==> src/rtl/z80_opcode_tracker_pkg.sv <==
// Shared definitions for the Z80 opcode tracker: prefix-decoder states,
// prefix byte values and index_sel codes.
package z80_opcode_tracker_pkg;

    typedef enum logic [1:0] {
        S_BASE = 2'd0,
        S_CB   = 2'd1,
        S_ED   = 2'd2,
        S_IDX  = 2'd3
    } state_e;

    localparam logic [7:0] OP_CB = 8'hCB;
    localparam logic [7:0] OP_ED = 8'hED;
    localparam logic [7:0] OP_DD = 8'hDD;
    localparam logic [7:0] OP_FD = 8'hFD;

    localparam logic [1:0] IDX_NONE = 2'd0;
    localparam logic [1:0] IDX_IX   = 2'd1;
    localparam logic [1:0] IDX_IY   = 2'd2;

    function automatic logic [1:0] idx_code(input logic [7:0] b);
        return (b == OP_FD) ? IDX_IY : IDX_IX;
    endfunction

endpackage

==> src/rtl/z80_bus_sync.sv <==
// Brings m1_n, iorq_n and the data bus into clk, holds the last byte seen
// during M1 and flags the M1 rising edge (fetch end).
module z80_bus_sync #(
    parameter int SYNC_STAGES = 2
) (
    input  logic       clk_i,
    input  logic       rst_i,
    input  logic [7:0] data_i,
    input  logic       m1_n_i,
    input  logic       iorq_n_i,
    output logic       fetch_end_o,
    output logic [7:0] hold_data_o,
    output logic       hold_iorq_n_o
);

    logic [SYNC_STAGES-1:0]      m1_sync_q;
    logic [SYNC_STAGES-1:0]      iorq_sync_q;
    logic [SYNC_STAGES-1:0][7:0] data_sync_q;
    logic                        m1_prev_q;
    logic [7:0]                  hold_data_q;
    logic                        hold_iorq_n_q;
    logic                        m1_s;

    assign m1_s = m1_sync_q[SYNC_STAGES-1];

    always_ff @(posedge clk_i) begin
        if (rst_i) begin
            m1_sync_q     <= '1;
            iorq_sync_q   <= '1;
            data_sync_q   <= '0;
            m1_prev_q     <= 1'b1;
            hold_data_q   <= 8'h00;
            hold_iorq_n_q <= 1'b1;
        end else begin
            m1_sync_q[0]   <= m1_n_i;
            iorq_sync_q[0] <= iorq_n_i;
            data_sync_q[0] <= data_i;
            for (int i = 1; i < SYNC_STAGES; i++) begin
                m1_sync_q[i]   <= m1_sync_q[i-1];
                iorq_sync_q[i] <= iorq_sync_q[i-1];
                data_sync_q[i] <= data_sync_q[i-1];
            end
            m1_prev_q <= m1_s;
            // Keep refreshing while M1 is low so the byte seen last before release wins
            if (!m1_s) begin
                hold_data_q   <= data_sync_q[SYNC_STAGES-1];
                hold_iorq_n_q <= iorq_sync_q[SYNC_STAGES-1];
            end
        end
    end

    assign fetch_end_o   = m1_s & ~m1_prev_q;
    assign hold_data_o   = hold_data_q;
    assign hold_iorq_n_o = hold_iorq_n_q;

endmodule

==> src/rtl/z80_opcode_tracker.sv <==
// Z80 M1 opcode tracker: prefix decode FSM, instruction boundary flags,
// I/O direction, interrupt-acknowledge strobe and ED untrap detection.
//   state  | meaning
//   S_BASE | next M1 starts a new instruction
//   S_CB   | CB seen, one more opcode byte to come
//   S_ED   | ED seen, second byte checked against the trap list
//   S_IDX  | one or more DD/FD index prefixes seen
module z80_opcode_tracker
    import z80_opcode_tracker_pkg::*;
#(
    parameter int                      TRAP_COUNT   = 1,
    parameter logic [TRAP_COUNT*8-1:0] TRAP_OPCODES = 8'h45,
    parameter int                      SYNC_STAGES  = 2,
    parameter int                      CNT_WIDTH    = 16
) (
    input  logic                 clk,
    input  logic                 rst,
    input  logic [7:0]           data,
    input  logic                 m1_n,
    input  logic                 iorq_n,
    input  logic                 ignore_next_isr,
    output logic                 new_isr,
    output logic                 last_isr_untrap,
    output logic                 untrap_pulse,
    output logic                 io_direction,
    output logic [1:0]           index_sel,
    output logic                 int_ack,
    output logic [CNT_WIDTH-1:0] isr_count
);

    logic       fetch_end;
    logic [7:0] hold_data;
    logic       hold_iorq_n;

    z80_bus_sync #(
        .SYNC_STAGES(SYNC_STAGES)
    ) u_bus_sync (
        .clk_i        (clk),
        .rst_i        (rst),
        .data_i       (data),
        .m1_n_i       (m1_n),
        .iorq_n_i     (iorq_n),
        .fetch_end_o  (fetch_end),
        .hold_data_o  (hold_data),
        .hold_iorq_n_o(hold_iorq_n)
    );

    state_e               state_q,   state_d;
    logic                 new_isr_q, new_isr_d;
    logic                 untrap_q,  untrap_d;
    logic                 pulse_q,   pulse_d;
    logic                 io_dir_q,  io_dir_d;
    logic [1:0]           idx_q,     idx_d;
    logic                 int_ack_q, int_ack_d;
    logic [CNT_WIDTH-1:0] cnt_q,     cnt_d;
    logic                 complete;

    function automatic logic is_trap(input logic [7:0] b);
        logic hit;
        hit = 1'b0;
        for (int i = 0; i < TRAP_COUNT; i++) begin
            if (TRAP_OPCODES[i*8 +: 8] == b) hit = 1'b1;
        end
        return hit;
    endfunction

    always_ff @(posedge clk) begin
        if (rst) begin
            state_q   <= S_BASE;
            new_isr_q <= 1'b1;
            untrap_q  <= 1'b0;
            pulse_q   <= 1'b0;
            io_dir_q  <= 1'b0;
            idx_q     <= IDX_NONE;
            int_ack_q <= 1'b0;
            cnt_q     <= '0;
        end else begin
            state_q   <= state_d;
            new_isr_q <= new_isr_d;
            untrap_q  <= untrap_d;
            pulse_q   <= pulse_d;
            io_dir_q  <= io_dir_d;
            idx_q     <= idx_d;
            int_ack_q <= int_ack_d;
            cnt_q     <= cnt_d;
        end
    end

    always_comb begin
        state_d   = state_q;
        new_isr_d = new_isr_q;
        untrap_d  = untrap_q;
        pulse_d   = 1'b0;
        io_dir_d  = io_dir_q;
        idx_d     = idx_q;
        int_ack_d = 1'b0;
        cnt_d     = cnt_q;
        complete  = 1'b0;

        if (fetch_end) begin
            if (!hold_iorq_n) begin
                int_ack_d = 1'b1;
                state_d   = S_BASE;
            end else begin
                untrap_d = 1'b0;
                // IN A,(n)/OUT (n),A live in Dx; elsewhere bit 0 separates IN/OUT (C)
                io_dir_d = (hold_data[7:4] == 4'hD) ? hold_data[3] : ~hold_data[0];
                case (state_q)
                    S_BASE: begin
                        if (hold_data == OP_CB) begin
                            state_d = S_CB;
                            idx_d   = IDX_NONE;
                        end else if (hold_data == OP_ED) begin
                            state_d = S_ED;
                            idx_d   = IDX_NONE;
                        end else if (hold_data == OP_DD || hold_data == OP_FD) begin
                            state_d = S_IDX;
                            idx_d   = idx_code(hold_data);
                        end else begin
                            complete = 1'b1;
                            idx_d    = IDX_NONE;
                        end
                    end
                    S_CB: complete = 1'b1;
                    S_ED: begin
                        complete = 1'b1;
                        if (is_trap(hold_data) && !ignore_next_isr) begin
                            untrap_d = 1'b1;
                            pulse_d  = 1'b1;
                        end
                    end
                    S_IDX: begin
                        if (hold_data == OP_ED) begin
                            state_d = S_ED;
                            idx_d   = IDX_NONE;
                        end else if (hold_data == OP_DD || hold_data == OP_FD) begin
                            idx_d = idx_code(hold_data);
                        end else begin
                            complete = 1'b1;
                        end
                    end
                    default: state_d = S_BASE;
                endcase
                if (complete) begin
                    state_d = S_BASE;
                    cnt_d   = cnt_q + 1'b1;
                end
            end
            new_isr_d = (state_d == S_BASE);
        end
    end

    assign new_isr         = new_isr_q;
    assign last_isr_untrap = untrap_q;
    assign untrap_pulse    = pulse_q;
    assign io_direction    = io_dir_q;
    assign index_sel       = idx_q;
    assign int_ack         = int_ack_q;
    assign isr_count       = cnt_q;

endmodule

==> config.mk <==
export PLATFORM = asap7
export DESIGN_NAME = z80_opcode_tracker
export DESIGN_NICKNAME = d
export VERILOG_FILES = /design/src/rtl/z80_opcode_tracker_pkg.sv /design/src/rtl/z80_bus_sync.sv /design/src/rtl/z80_opcode_tracker.sv
export SDC_FILE = /design/constraint.sdc
export NUM_CORES = 1
export LEC_CHECK = 0
export BUFFER_PORTS_ARGS = -buffer_cell BUFx2_ASAP7_75t_R
export CORE_AREA = 1 1 9 9.2
export CORNER = TC
export DETAILED_ROUTE_END_ITERATION = 7
export DIE_AREA = 0 0 10 10.2
export GPL_TIMING_DRIVEN = 0
export MAX_ROUTING_LAYER = M5
export PLACE_DENSITY = 0.76
export REMOVE_ABC_BUFFERS = 1
export SETUP_SLACK_MARGIN = 2.0
export SYNTH_ARGS = -nofsm -noshare
export SYNTH_HDL_FRONTEND = slang
export SYNTH_SLANG_ARGS = --single-unit
==> constraint.sdc <==
# times in ps, capacitances in fF
create_clock -name clk -period 600 [get_ports clk]
set_input_delay 60 -clock clk [delete_from_list [all_inputs] [get_ports clk]]
set_output_delay 60 -clock clk [all_outputs]
set_load 2 [all_outputs]
==> asap7_excerpts/config.mk <==
# Excerpt of asap7/config.mk
# The design's config.mk overrides what is set with ?=.
export DONT_USE_CELLS          = *x1p*_ASAP7* *xp*_ASAP7*
export DONT_USE_CELLS          += SDF* ICG*
export IO_PLACER_H             ?= M4
export IO_PLACER_V             ?= M5
export PLACE_DENSITY ?= 0.60
export MIN_ROUTING_LAYER       ?= M2
export MIN_CLK_ROUTING_LAYER   ?= M4
export MAX_ROUTING_LAYER       ?= M7
==> asap7_excerpts/tech.lef <==
# Excerpt of asap7/lef/asap7_tech_1x_201209.lef
LAYER M2
  TYPE ROUTING ;
  DIRECTION HORIZONTAL ;
  WIDTH 0.018 ;
  PITCH 0.045 0.036 ;
END M2
LAYER M3
  TYPE ROUTING ;
  DIRECTION VERTICAL ;
  PITCH 0.036 ;
  WIDTH 0.018 ;
END M3
LAYER M4
  TYPE ROUTING ;
  DIRECTION HORIZONTAL ;
  PITCH 0.048 ;
  WIDTH 0.024 ;
END M4
LAYER M5
  TYPE ROUTING ;
  DIRECTION VERTICAL ;
  PITCH 0.048 ;
  WIDTH 0.024 ;
END M5
LAYER M6
  TYPE ROUTING ;
  DIRECTION HORIZONTAL ;
  PITCH 0.064 ;
  WIDTH 0.032 ;
END M6
LAYER M7
  TYPE ROUTING ;
  DIRECTION VERTICAL ;
  PITCH 0.064 ;
  WIDTH 0.032 ;
  TYPE ROUTING ;
  DIRECTION VERTICAL ;
END M7
# Excerpt of asap7/lef/asap7sc7p5t_28_R_1x_220121a.lef
SITE asap7sc7p5t
  CLASS CORE ;
  SIZE 0.054 BY 0.270 ;
END asap7sc7p5t
==> asap7_excerpts/setRC.tcl <==
# Excerpt of asap7/setRC.tcl
# Resistance in kohm and capacitance in fF, per um of wire. Final timing uses extracted values instead.
set_layer_rc -layer M2 -resistance 4.62311E-02 -capacitance 1.84542E-01
set_layer_rc -layer M3 -resistance 3.63251E-02 -capacitance 1.53955E-01
set_layer_rc -layer M4 -resistance 2.03083E-02 -capacitance 1.89434E-01
set_layer_rc -layer M5 -resistance 1.93005E-02 -capacitance 1.71593E-01
set_layer_rc -layer M6 -resistance 1.18619E-02 -capacitance 1.76146E-01
set_layer_rc -layer M7 -resistance 1.25311E-02 -capacitance 1.47030E-01
set_wire_rc -signal -resistance 3.23151E-02 -capacitance 1.73323E-01
set_wire_rc -clock -resistance 5.13971E-02 -capacitance 1.44549E-01
==> asap7_excerpts/cells.lib <==
/* Excerpt of the cell library that the flow read, with its values unchanged. Cells: for some kinds
   of gate, the type with the most instances after synthesis of the first run. Some cells of the
   worst setup path after layout of the first run are included. Some of that path's arcs have their
   delay table, in full. Units and nominal conditions, the same in each file, are given once. Other
   cells, attributes and tables are omitted. */
/* asap7/lib/NLDM/asap7sc7p5t_INVBUF_RVT_TT_nldm_220122.lib.gz */
library (asap7sc7p5t_INVBUF_RVT_TT_nldm_211120) {
  delay_model : table_lookup;
  capacitive_load_unit (1,ff);
  leakage_power_unit : "1pW";
  time_unit : "1ps";
  voltage_unit : "1V";
  nom_temperature : 25;
  nom_voltage : 0.7;
  operating_conditions (PVT_0P7V_25C) {
    process : 1;
    temperature : 25;
    voltage : 0.7;
  }
  cell (INVx1_ASAP7_75t_R) {
    area : 0.04374;
    leakage_power () {
      value : 51.1588;
    }
    pin (Y) {
      direction : output;
      function : "!A";
    }
    pin (A) {
      direction : input;
      capacitance : 0.619928;
    }
  }
}
/* asap7/lib/NLDM/asap7sc7p5t_OA_RVT_TT_nldm_211120.lib.gz */
library (asap7sc7p5t_OA_RVT_TT_nldm_211120) {
  cell (OAI21x1_ASAP7_75t_R) {
    area : 0.11664;
    leakage_power () {
      value : 140.085;
    }
    pin (Y) {
      direction : output;
      function : "(!A1 * !A2) + (!B)";
    }
    pin (A1) {
      direction : input;
      capacitance : 1.1124;
    }
    pin (A2) {
      direction : input;
      capacitance : 0.952497;
    }
    pin (B) {
      direction : input;
      capacitance : 1.25069;
    }
  }
}
/* asap7/lib/NLDM/asap7sc7p5t_SEQ_RVT_TT_nldm_220123.lib */
library (asap7sc7p5t_SEQ_RVT_TT_nldm_220123) {
  cell (DFFHQNx1_ASAP7_75t_R) {
    area : 0.2916;
    leakage_power () {
      value : 229.737;
    }
    pin (QN) {
      direction : output;
      function : "IQN";
    }
    pin (CLK) {
      direction : input;
      capacitance : 0.474736;
    }
    pin (D) {
      direction : input;
      capacitance : 0.558822;
    }
    ff (IQN,IQNN) {
      clocked_on : "CLK";
      next_state : "!D";
    }
  }
}
/* asap7/lib/NLDM/asap7sc7p5t_SIMPLE_RVT_TT_nldm_211120.lib.gz */
library (asap7sc7p5t_SIMPLE_RVT_TT_nldm_211120) {
  lu_table_template (delay_template_7x7_x1) {
    variable_1 : input_net_transition;
    variable_2 : total_output_net_capacitance;
  }
  cell (AND3x1_ASAP7_75t_R) {
    area : 0.08748;
    pin (Y) {
      direction : output;
      function : "(A * B * C)";
      timing () {
        related_pin : "B";
        timing_sense : positive_unate;
        timing_type : combinational;
        cell_rise (delay_template_7x7_x1) {
          index_1 ("5, 10, 20, 40, 80, 160, 320");
          index_2 ("0.72, 1.44, 2.88, 5.76, 11.52, 23.04, 46.08");
          values ( \
            "22.9573, 26.7061, 33.1734, 44.982, 67.8443, 113.285, 204.001", \
            "24.1001, 27.8392, 34.2918, 46.1185, 68.9829, 114.424, 205.138", \
            "26.3619, 30.0796, 36.5231, 48.3377, 71.2109, 116.645, 207.375", \
            "30.2558, 34.1009, 40.6426, 52.5282, 75.4107, 120.863, 211.598", \
            "36.0929, 39.9638, 46.6283, 58.6928, 81.8073, 127.282, 218.033", \
            "44.0733, 48.1499, 54.9234, 67.0659, 90.2441, 136.11, 226.82", \
            "55.2132, 59.7234, 66.812, 79.244, 102.313, 148.075, 239.221" \
          );
        }
      }
    }
    pin (A) {
      direction : input;
      capacitance : 0.589755;
    }
    pin (B) {
      direction : input;
      capacitance : 0.553015;
    }
    pin (C) {
      direction : input;
      capacitance : 0.55229;
    }
  }
  cell (NAND2x1_ASAP7_75t_R) {
    area : 0.08748;
    leakage_power () {
      value : 91.2355;
    }
    pin (Y) {
      direction : output;
      function : "(!A) + (!B)";
    }
    pin (A) {
      direction : input;
      capacitance : 0.990183;
    }
    pin (B) {
      direction : input;
      capacitance : 0.990331;
    }
  }
  cell (OR3x1_ASAP7_75t_R) {
    area : 0.08748;
    pin (Y) {
      direction : output;
      function : "(A) + (B) + (C)";
      timing () {
        related_pin : "B";
        timing_sense : positive_unate;
        timing_type : combinational;
        cell_rise (delay_template_7x7_x1) {
          index_1 ("5, 10, 20, 40, 80, 160, 320");
          index_2 ("0.72, 1.44, 2.88, 5.76, 11.52, 23.04, 46.08");
          values ( \
            "13.835, 16.9088, 22.7416, 34.1775, 56.9089, 102.297, 192.989", \
            "15.564, 18.6326, 24.4727, 35.9151, 58.6513, 104.04, 194.734", \
            "18.5964, 21.6863, 27.5411, 39.0138, 61.7936, 107.149, 197.887", \
            "22.7478, 25.8686, 31.7771, 43.2836, 66.0511, 111.463, 202.177", \
            "28.2969, 31.4438, 37.3344, 48.8049, 71.7245, 117.19, 207.858", \
            "35.3496, 38.7073, 44.6286, 56.1119, 78.9543, 124.601, 215.412", \
            "43.5154, 47.1063, 53.3978, 64.7669, 87.5583, 133.073, 224.447" \
          );
        }
      }
    }
    pin (A) {
      direction : input;
      capacitance : 0.591509;
    }
    pin (B) {
      direction : input;
      capacitance : 0.553062;
    }
    pin (C) {
      direction : input;
      capacitance : 0.553348;
    }
  }
}
; Word-level counts from Yosys, hierarchy flattened
; Cells that the tools add are included.
[totals]
reg_bits = 55
[op_classes]
n_eq_ne = 10
n_addsub = 1
muxes = 29
bitwise = 5
reduce_logical = 12
[ops]
columns = op, n
row1 = $eq A8 B8 Y1 const B, 4
row2 = $mux W2, 13
row3 = $add A16 B1 Y16 const B, 1
row4 = $mux W1, 13
row5 = $eq A7 B8 Y1 const A, 1
row6 = $pmux W2 S2, 2
row7 = $eq A2 B2 Y1 const B, 2
row8 = $eq A4 B4 Y1 const B, 1
row9 = $logic_not A2 Y1, 2
row10 = $not A1 Y1, 4
row11 = $reduce_and A4 Y1, 1
row12 = $reduce_or A2 Y1, 2
row13 = $ne A3 B3 Y1 const B, 1
row14 = $pmux W1 S3, 1
row15 = $reduce_and A3 Y1, 1
row16 = $reduce_or A3 Y1, 1
row17 = $eq A2 B1 Y1 const B, 1
row18 = $reduce_and A2 Y1, 1
row19 = $reduce_bool A2 Y1, 1
row20 = $and A1 B1 Y1, 1
row21 = $logic_and A1 B1 Y1, 1
row22 = $logic_not A1 Y1, 1
row23 = $logic_or A1 B1 Y1, 1

; Logic depth before layout (Yosys ltp)
; Gate-level depths: netlist of the first run.
[depth]
word_depth = 12
depth_mapped = 7

; Hierarchy
; From an unflattened synthesis of the first run, not the netlist that was laid out.
[unflattened]
cells_unflattened = 254
hier_area_um2 = 34.176
[by_module_without_submodules]
columns = module, n_inst, cells_per_inst, area_per_inst_um2, seq_area_each_um2
row1 = z80_opcode_tracker, 1, 167, 20.383, 7.290
row2 = z80_bus_sync, 1, 87, 13.793, 8.748

; Worst setup path after synthesis of the first run
; No wires, ideal clock.
[synth_timing]
path_type = reg-to-reg
startpoint = reg cnt_q[1] (netlist: isr_count[1])
endpoint = reg cnt_q[14] (netlist: isr_count[14])
arrival_ps = 257.3
path_stages_with_launch = 6
period_less_slack_ps = 278.9
path_slack_ps = 321.1
required_time_ps = 578.4
cell_sequence = DFFHQNx1 OR4x1 OR4x1 OR5x1 OR3x1 AOI21x1
[synth_between]
elab_chain_len = 1
[synth_rtl]
columns = item, line
row1 = from (decl), z80_opcode_tracker.sv:55  ; logic [CNT_WIDTH-1:0] cnt_q, cnt_d;
row2 = from (signal assigned), z80_opcode_tracker.sv:85  ; cnt_q <= cnt_d;
row3 = $add A16 B1 Y16, z80_opcode_tracker.sv:146  ; cnt_d = cnt_q + 1'b1;
; No other way between the ends.
; A chain may end at the register's enable or synchronous reset.

; Final worst setup path of the first run
[layout_timing]
startpoint = reg u_bus_sync.hold_data_q[0] (netlist: u_bus_sync.hold_data_o[0])
endpoint = reg cnt_q[7] (netlist: isr_count[7])
[layout_between]
elab_chain_len = 9
elab_cells_between_ends = 12
[layout_rtl]
columns = item, line
row1 = from (decl), z80_bus_sync.sv:20  ; logic [7:0] hold_data_q;
row2 = from (signal assigned), z80_bus_sync.sv:46  ; hold_data_q <= data_sync_q[SYNC_STAGES-1];
row3 = $eq A8 B8 Y1, "z80_opcode_tracker.sv:116, z80_opcode_tracker.sv:136"
row4 = $logic_or A1 B1 Y1, "z80_opcode_tracker.sv:116, z80_opcode_tracker.sv:136"
row5 = $mux W1, "z80_opcode_tracker.sv:116, z80_opcode_tracker.sv:136"
row6 = $mux W1, z80_opcode_tracker.sv:133  ; if (hold_data == OP_ED) begin
row7 = $mux W1, z80_opcode_tracker.sv:110  ; if (hold_data == OP_CB) begin
row8 = $pmux W1 S3 *, z80_opcode_tracker.sv:108  ; case (state_q)
row9 = $mux W1 *, z80_opcode_tracker.sv:101  ; if (!hold_iorq_n) begin
row10 = $mux W1 *, z80_opcode_tracker.sv:100  ; if (fetch_end) begin
row11 = $reduce_and A3 Y1 (no source line) *, n/a
; Mark *: on every way between the ends. The rest lies on a longest branch, timed or not. The select of a mux whose other input is x is not followed.

; The excerpt's cells in the synthesized netlist of the first run
[synth_cells_by_type]
columns = cell_type, n, total_area_um2
row1 = DFFHQNx1, 55, 16.038
row2 = INVx1, 38, 1.662
row3 = NAND2x1, 23, 2.012
row4 = OAI21x1, 18, 2.100
row5 = OR3x1, 18, 1.575
row6 = AND3x1, 5, 0.437
row7 = types not in the excerpt (19), 99, 9.914
row8 = all cells, 256, 33.738

; Worst setup path after layout of the first run, arc by arc
; With extracted wires. A load is pins plus wire; the timer also models wire resistance, so a delay can differ from the table's value at that load.
[layout_path_start]
path_type = reg-to-reg
launch_clk_at_ps = 62.1
[layout_arcs]
columns = cell_type, arc, edge_in_out, wire_delay_in_ps, input_slew_ps, load_cap_fF, cell_delay_ps, t_out_ps
row1 = DFFHQNx1, CLK -> QN, rise -> fall, 0.0, 58.0, 4.04, 78.0, 140.1
row2 = INVx1, A -> Y, fall -> rise, 0.1, 43.9, 1.88, 23.7, 163.9
row3 = AND5x1, A -> Y, rise -> rise, 0.1, 28.0, 1.88, 44.7, 208.7
row4 = AO32x1, A2 -> Y, rise -> rise, 0.1, 26.2, 30.43, 141.5, 350.4
row5 = OR3x1, B -> Y, rise -> rise, 9.4, 290.2, 1.71, 46.7, 406.5
row6 = AND3x1, B -> Y, rise -> rise, 0.1, 22.4, 0.61, 26.2, 432.8
[layout_capture]
arrival_ps = 432.8
required_time_ps = 645.5
path_slack_ps = 212.7

==> results of run 1 <==
## final cells by class
cell class              instances  share of cell area
flip-flops and latches         55               0.421
repair buffers                 35              0.0670
well taps                      60              0.0459
clock buffers                   5             0.00957
clock inverters                 3              0.0153
multi-input cells             150               0.396
inverters                      39              0.0452
## registers in the layout, summed over array words and instances (netlist names)
name                      count
u_bus_sync.m1_sync_q          2
new_isr                       1
u_bus_sync.data_sync_q       16
u_bus_sync.iorq_sync_q        2
u_bus_sync.hold_data_o        8
u_bus_sync.m1_prev_q          1
untrap_pulse                  1
state_q                       2
last_isr_untrap               1
u_bus_sync.hold_iorq_n_o      1
index_sel                     2
int_ack                       1
isr_count                    16
io_direction                  1
## per-layer routing
metal	GRT usage	vias to the layer above	wire (um)
M7	-	-	0
M6	-	0	0
M5	0.0227	0	17
M4	0.0152	20	45
M3	0.123	134	233
M2	0.129	1102	177
M1	-	927	-
## per-stage QoR
| step | hold slack (ps) | instances | area, um^2 | utilization |
|---|---|---|---|---|
| after floorplan | 45.7 | 244 | 32.8 | - |
| after global placement | 45.8 | 339 | 37.1 | 0.578 |
| after detailed placement | 46.0 | 339 | 37.1 | 0.578 |
| after CTS | 3.87 | 347 | 38.1 | 0.593 |
| after global routing | 0.279 | 347 | 38.1 | 0.593 |
| final | 5.50 | 347 | 38.1 | 0.593 |
## report_power, final
part	switching [uW]	total [uW]	internal (uW)
clock network	39.2	52.3	13.1
logic	5.35	10.2	4.79
registers	2.48	113	110
total	47.1	175	128
## critical path, cell delays in order, from the launching register on
cell and delay [ps]:
DFFHQNx1 78, INVx1 24, AND5x1 45, AO32x1 141, OR3x1 47, AND3x1 26
## cells by family (layout without fill, tap and decap cells)
logic type             Yosys count  count (layout)  synth area share
buffers and inverters           51              82            0.0774
AO/OA/AOI/OAI                   49              49             0.172
AND/OR/NAND/NOR                101             101             0.276
flip-flops                      55              55             0.475
## synthesized netlist by cell type (all sizes together)
master	count
OA21	1
NOR2	14
DFFHQN	55
NAND2	23
OR3	18
AND4	3
AND2	11
AND5	2
AO22	1
OA211	17
BUF	12
OR5	4
AND3	5
OA31	1
AOI21	6
AO221	1
AO21	2
OAI21	18
OR4	15
INV	39
OR2	6
AO32	2
## path summary, 6_finish.rpt
check,start,to,slack (ps),cells after the start
max,u_bus_sync.hold_data_o[0],isr_count[7],213,5
min,data[7],u_bus_sync.data_sync_q[7],5,2
max reg2reg,u_bus_sync.hold_data_o[0],isr_count[7],213,5
min reg2reg,u_bus_sync.m1_sync_q[0],u_bus_sync.m1_sync_q[1],45,1
==> impl_results.md, run 1 <==
* Multi-input gate area at 15.1 um^2
* CTS Root Cell: BUFx2
* Bufs on Longest Clock Path at 2
* CP Capture Type: flip-flop
* Setup TNS at 0 ps
* Power per cell area at approximately 4600 nW/um^2
* Final setup margin at ~210 ps
* DRT Pass-1 Iters at 4
* Largest net degree at the start of global routing at 35
* Setup bufs post-CTS at 0
* Nets at roughly 300
* Number of synthesized register bits at 55
* Fillers at between 300 and 400
* CP Launch Type: flip-flop
* Residual DRC at 0
* Yosys warns at 1
* Final antenna-violating net count at 0
* FF+latch area at roughly 16 um^2
* IO buf count at 35
* Min Clock Period, post-route at around 390 ps
* Die height at roughly 10 um
* Die ar. at 102 um^2
* Worst-skew pair later-pin latency at 62 ps
* Wire length per cell at about 1.4 um
* First-pass GRT wire length at 805 um
* Post-CTS resize count at 0
* IO Count at 36
* Fmax at 2580 MHz
* Gpl congestion at around 0.57
* Max Cap Viol at 0
* Site Rows at 30
* Fraction of layout cells with a size suffix above 1 at 0.286
* Commonest cells after routing, fill and taps aside: DFFHQNx1 (55), BUFx2 (40), INVx1 (38)
* RSZ-0062 raised after global routing: false
* Cell Area, Synth at ~34 um^2
* Normalized max-slew margin at 0.0923
* Core area at 64.3 um^2
* Unique cell type count in the Yosys netlist at 25
* Largest cells by area after synthesis: DFFHQNx1 (48%), OAI21x1 (6.2%), NAND2x1 (6.0%)
* CTS tree: built
* Worst Path Max Fanout at 33
* Final Setup Violations at 0
* Area leader, netlist: DFFHQNx1
* Clock-pin slew on the worst setup and hold paths at between 50 and 60 ps
* Total power at 175 uW
* Hold bufs inserted after CTS at 0
* Vias in the first global route at roughly 2000
* Area grow syn2layout at 12.9%
* Final worst-path cycle share at 0.646
* # diodes at 0
* Share of the synthesized area in the top cell type at 0.475
* Max-slew violation count at 0
* Total grt overflow at 0
* P_leak at between 0.03 and 0.04 uW
* HPWL after DPL at around 340 um
* Post-Route WL at between 400 and 500 um
* All-Layer GR Usage at 0.0778
* HP Class: in -> reg
* CP arrival at between 400 and 500 ps
* Worst setup path class: reg -> reg
* Vias per cell at 6.29
* Via count at ~2200
* Endpoints failing hold at 0
* Setup Skew at roughly 8.3 ps
* Worst-Margin Slew at approximately 290 ps
* Worst EP required at ~650 ps
* Post-Syn Instances at 256
* Worst vdd ir at 1.65 mV
* Die W at 10 um
* Commonest non-fill, non-tap cell in the layout: DFFHQNx1
* Average cell area after synthesis at around 0.13 um^2
* Starting DRT DRC Count at 29
* Clock sinks at 55
* Num CTS Buffers at 5
* H-tree Lvls at 2
* Starting Density at 0.525
* Seq/Total Area, Yosys at 0.475
* Status: complete, no violations
* Post-place setup slack at approximately 230 ps
(Power assumes the default switching activity.)
==> run 2: changes to the inputs <==
clock period = 400 ps   (was 600 ps; I/O delays follow)
==> impl_results.md, run 2 (same netlist as run 1, synthesis figures left out) <==
* Min Clock Period, post-route at 348 ps
* Placed inst area at approximately 37 um^2
* P_leak at 0.0349 uW
* Post-Route WL at between 400 and 500 um
* Die height at 10.2 um
* Largest net degree at the start of global routing at 35
* Clock sinks at between 50 and 60
* HP Class: in -> reg
* Worst Path Max Fanout at 21
* Worst EP required at ~450 ps
* Post-route cell area at 39.4 um^2
* M4 Wirelength at roughly 37 um
* GRT M4 Usage at 0.0168
* CP Capture Type: flip-flop
* Site Rows at 30
* Fmax at ~2900 MHz
* CP arrival at about 390 ps
* CP Cell Sequence: OR3x1 -> OR5x1 -> OR3x1 -> AOI21x1
* Cell mode on critical path: OR3x1
* HPWL after DPL at roughly 340 um
* Wire length per cell at about 1.3 um
* CP max stage delay at around 120 ps
* Top delay family on crit path: simple AND/OR/NAND/NOR gates
* Vias per cell at 6.15
* IO buf count at 35
* Worst setup path class: reg -> reg
* Fillers at 336
* All-Layer GR Usage at 0.0790
* Die ar. at slightly above 100 um^2
* Grt M3 use at 0.126
* Util after Layout at 0.613
* Placed Cells at 339
* Num CTS Buffers at 5
* GR peak layer: M2
* Final worst-path cycle share at 0.871
* RSZ-0062 raised after global routing: false
* Fraction of layout cells with a size suffix above 1 at 0.331
* Grt M2 use at 0.129
* Power per cell area at just under 7000 nW/um^2
* Vias in the first global route at a little over 2000
* # diodes at 0
* Via count at around 2200
* Residual DRC at 0
* IO Count at 36
* Area grow syn2layout at 16.9%
* Max-slew violation count at 0
* Commonest cells after routing, fill and taps aside: BUFx2 (58), DFFHQNx1 (55), INVx1 (38)
* Normalized max-slew margin at 0.260
* Worst-skew pair later-pin latency at between 60 and 70 ps
* Final non-filler cell total at between 300 and 400
* Post-place setup slack at roughly 28 ps
* Final antenna-violating net count at 0
* DRT Pass-1 Iters at 4
* Worst Path Buf+Inv at 0
* M2 WL at about 190 um
* Core area at roughly 64 um^2
* Worst vdd ir at ~2.5 mV
* Endpoints failing hold at 0
* CP max stage cell: DFFHQNx1
* Worst-Margin Slew at between 200 and 250 ps
* Gpl congestion at about 0.57
* Status: complete, no violations
* Max Cap Viol at 0
* Starting DRT DRC Count at 28
* Starting Density at 0.525
* Commonest non-fill, non-tap cell in the layout: BUFx2
* Die W at around 10 um
* Setup TNS at 0 ps
* CTS Root Cell: BUFx2
* First-pass GRT wire length at around 820 um
* Nets at about 320
* Final setup margin at between 50 and 60 ps
* Bufs on Longest Clock Path at 2
* Final Setup Violations at 0
* H-tree Lvls at 2
* Total grt overflow at 0
* CTS tree: built
* M3 routed WL at about 250 um
* Setup Skew at about 9 ps
* CP Launch Type: flip-flop
* Clock-pin slew on the worst setup and hold paths at about 57 ps
-- run 2: worst paths after layout --
path | to | cells past startpoint | startpoint | slack [ps]
max | isr_count[14] | 4 | u_bus_sync.m1_sync_q[1] | 52
min | u_bus_sync.iorq_sync_q[0] | 3 | iorq_n | 7
max reg2reg | isr_count[14] | 4 | u_bus_sync.m1_sync_q[1] | 52
min reg2reg | u_bus_sync.iorq_sync_q[1] | 1 | u_bus_sync.iorq_sync_q[0] | 45
-- run 2: repair_timing --
item	CTS	global route
gates resized for setup	0	1
endpoints found under the setup margin	0	1
hold buffers	10	8
setup buffers	0	0
hold endpoints to repair	10	8
-- run 2: metrics by stage --
step                      hold WS, ps  total power [uW]
after floorplan                  34.7               186
after global placement           45.8               191
after detailed placement         46.0               192
after CTS                       0.600               266
after global routing             2.78               272
final                            7.49               265
-- run 2: where the power goes --
group          internal [uW]  switching [uW]  total [uW]
sequential               165            3.72         169
clock                   19.6            58.6        78.2
combinational           9.42            8.77        18.2
total                    194            71.1         265
-- run 2: metal layers --
layer | vias to the layer above | part of all wire
M1 | 963 | -
M2 | 1162 | 0.38
M3 | 94 | 0.50
M4 | 24 | 0.076
M5 | 0 | 0.041
M6 | 0 | 0
M7 | - | 0
-- run 2: tightest hold or removal path, cell delays in order --
cell	delay [ps]
BUFx2	15
BUFx2	17
OR2x2	21
-- run 2: final cells by class --
class	count	area, um^2	area share
Inverter	39	1.72	0.0436
Timing Repair Buffer	53	3.86	0.0980
Clock inverter	3	0.583	0.0148
Sequential cell	55	16.0	0.407
Multi-Input combinational cell	150	15.1	0.383
Clock buffer	5	0.365	0.00925
Tap cell	60	1.75	0.0444
==> run 3: changes to the inputs <==
CORE_AREA = 1 1 8.6 9.6   (was 1 1 9 9.2)
DIE_AREA = 0 0 9.6 10.6   (was 0 0 10 10.2)
HOLD_SLACK_MARGIN = 6.0   (was default)
SKIP_CTS_REPAIR_TIMING = 1   (was default)
==> impl_results.md, run 3 (same netlist as run 1, synthesis figures left out) <==
* Status: complete, no violations
* Fin Hold WS at roughly 18 ps
* Top delay family on crit path: simple AND/OR/NAND/NOR gates
* Clock-pin slew on the worst setup and hold paths at ~59 ps
* Final non-filler cell total at 370
* Vias per cell at between 6 and 7
* CP Capture Type: flip-flop
* Power Internal at between 150 and 200 uW
* # diodes at 0
* Nets at 320
* Core area at approximately 63 um^2
* H-tree Lvls at 2
* P_leak at roughly 0.035 uW
* Final worst-path cycle share at 0.875
* IO buf count at 35
* Placed inst area at 37.2 um^2
* Normalized max-slew margin at 0.251
* CP Cell Sequence: OR3x1 -> OR5x1 -> OR3x1 -> AOI21x1
* Worst Path Max Fanout at 21
* Worst Path Buf+Inv at 0
* Placed Cells at between 300 and 400
* Post-Route WL at about 520 um
* Max-slew violation count at 0
* Clock sinks at 55
* Fillers at about 350
* Clock power frac at 0.297
* Net switching power at 72.3 uW
* Fmax at between 2000 and 3000 MHz
* M4 Wirelength at about 30 um
* M3 routed WL at 259 um
* Die W at 9.60 um
* Combinational power share at 0.070
* Setup Skew at around 9.0 ps
* Bufs on Longest Clock Path at 2
* Site Rows at 31
* Wire length per cell at 1.40 um
* HPWL after DPL at 353 um
* Endpoints failing hold at 0
* Worst vdd ir at about 2.3 mV
* Setup TNS at 0 ps
* Residual DRC at 0
* Fraction of layout cells with a size suffix above 1 at 0.338
* Num CTS Buffers at 5
* RSZ-0062 raised after global routing: false
* Commonest non-fill, non-tap cell in the layout: BUFx2
* Util after Layout at 0.627
* IO Count at 36
* First-pass GRT wire length at ~830 um
* Max Cap Viol at 0
* CP max stage delay at roughly 120 ps
* CTS tree: built
* Vias in the first global route at between 2000 and 2500
* Worst-Margin Slew at approximately 240 ps
* Worst setup path class: reg -> reg
* CP arrival at 396 ps
* CP max stage cell: DFFHQNx1
* Gpl congestion at 0.538
* Die ar. at between 100 and 150 um^2
* Final Setup Violations at 0
* Via count at roughly 2300
* Total grt overflow at 0
* Sw Ratio at 0.271
* Worst EP required at 446 ps
* Starting DRT DRC Count at 50
* CP Launch Type: flip-flop
* CTS Root Cell: BUFx2
* Min Clock Period, post-route at 350 ps
* Commonest cells after routing, fill and taps aside: BUFx2 (61), DFFHQNx1 (55), INVx1 (38)
* Final antenna-violating net count at 0
* Power per cell area at just under 7000 nW/um^2
* All-Layer GR Usage at 0.0827
* Die height at 10.6 um
* Worst-skew pair later-pin latency at approximately 63 ps
* Cell mode on critical path: OR3x1
* DRT Pass-1 Iters at 3
* M2 WL at approximately 210 um
* Starting Density at 0.533
* HP Class: in -> reg
* Post-route cell area at about 40 um^2
* Sequential share of power at 0.633
* Area grow syn2layout at 17.7%
* Largest net degree at the start of global routing at 35
run 3: layout make-up:
| cell class | instances | area [um^2] | area share |
|---|---|---|---|
| Inverter | 39 | 1.72 | 0.0433 |
| Clock inverter | 3 | 0.583 | 0.0147 |
| Clock buffer | 5 | 0.365 | 0.00918 |
| Timing Repair Buffer | 56 | 4.08 | 0.103 |
| Sequential cell | 55 | 16.0 | 0.404 |
| Tap cell | 62 | 1.81 | 0.0455 |
| Multi-Input combinational cell | 150 | 15.1 | 0.380 |
run 3: routing by layer:
metal,share of wire,up-vias,GRT usage
M1,-,969,-
M7,0,-,-
M6,0,0,-
M2,0.40,1231,0.135
M5,0.042,0,0.0269
M3,0.50,78,0.128
M4,0.058,24,0.0194
run 3: power groups by stage:
stage / clock [uW] / combinational [uW] / sequential (uW)
final: 79.2 / 18.8 / 169
after global routing: 85.3 / 19.8 / 169
after CTS: 81.2 / 15.3 / 169
after detailed placement: 0 / 15.3 / 176
after global placement: 0 / 15.1 / 176
after floorplan: 0 / 10.4 / 176
run 3: worst paths after layout:
kind	slack, ps	cells past startpoint	start	end
setup / recovery	50	4	u_bus_sync.m1_sync_q[1]	isr_count[14]
hold / removal	18	4	data[5]	u_bus_sync.data_sync_q[5]
setup reg to reg	50	4	u_bus_sync.m1_sync_q[1]	isr_count[14]
hold reg to reg	36	1	u_bus_sync.iorq_sync_q[0]	u_bus_sync.iorq_sync_q[1]
run 3: through the flow:
step / worst slack [ps] / total power (uW)
after global routing: 39.2 / 275
final: 50.1 / 267
after CTS: 14.6 / 266
after floorplan: 55.5 / 186
after detailed placement: 25.1 / 192
after global placement: 29.5 / 191
run 3: worst register-to-register path, delay by kind of cell (launching register included):
kind,cells,stage delay [ps]
AOI/OAI and AO/OA,1,13
and+or+nand+nor,3,202
DFF,1,120
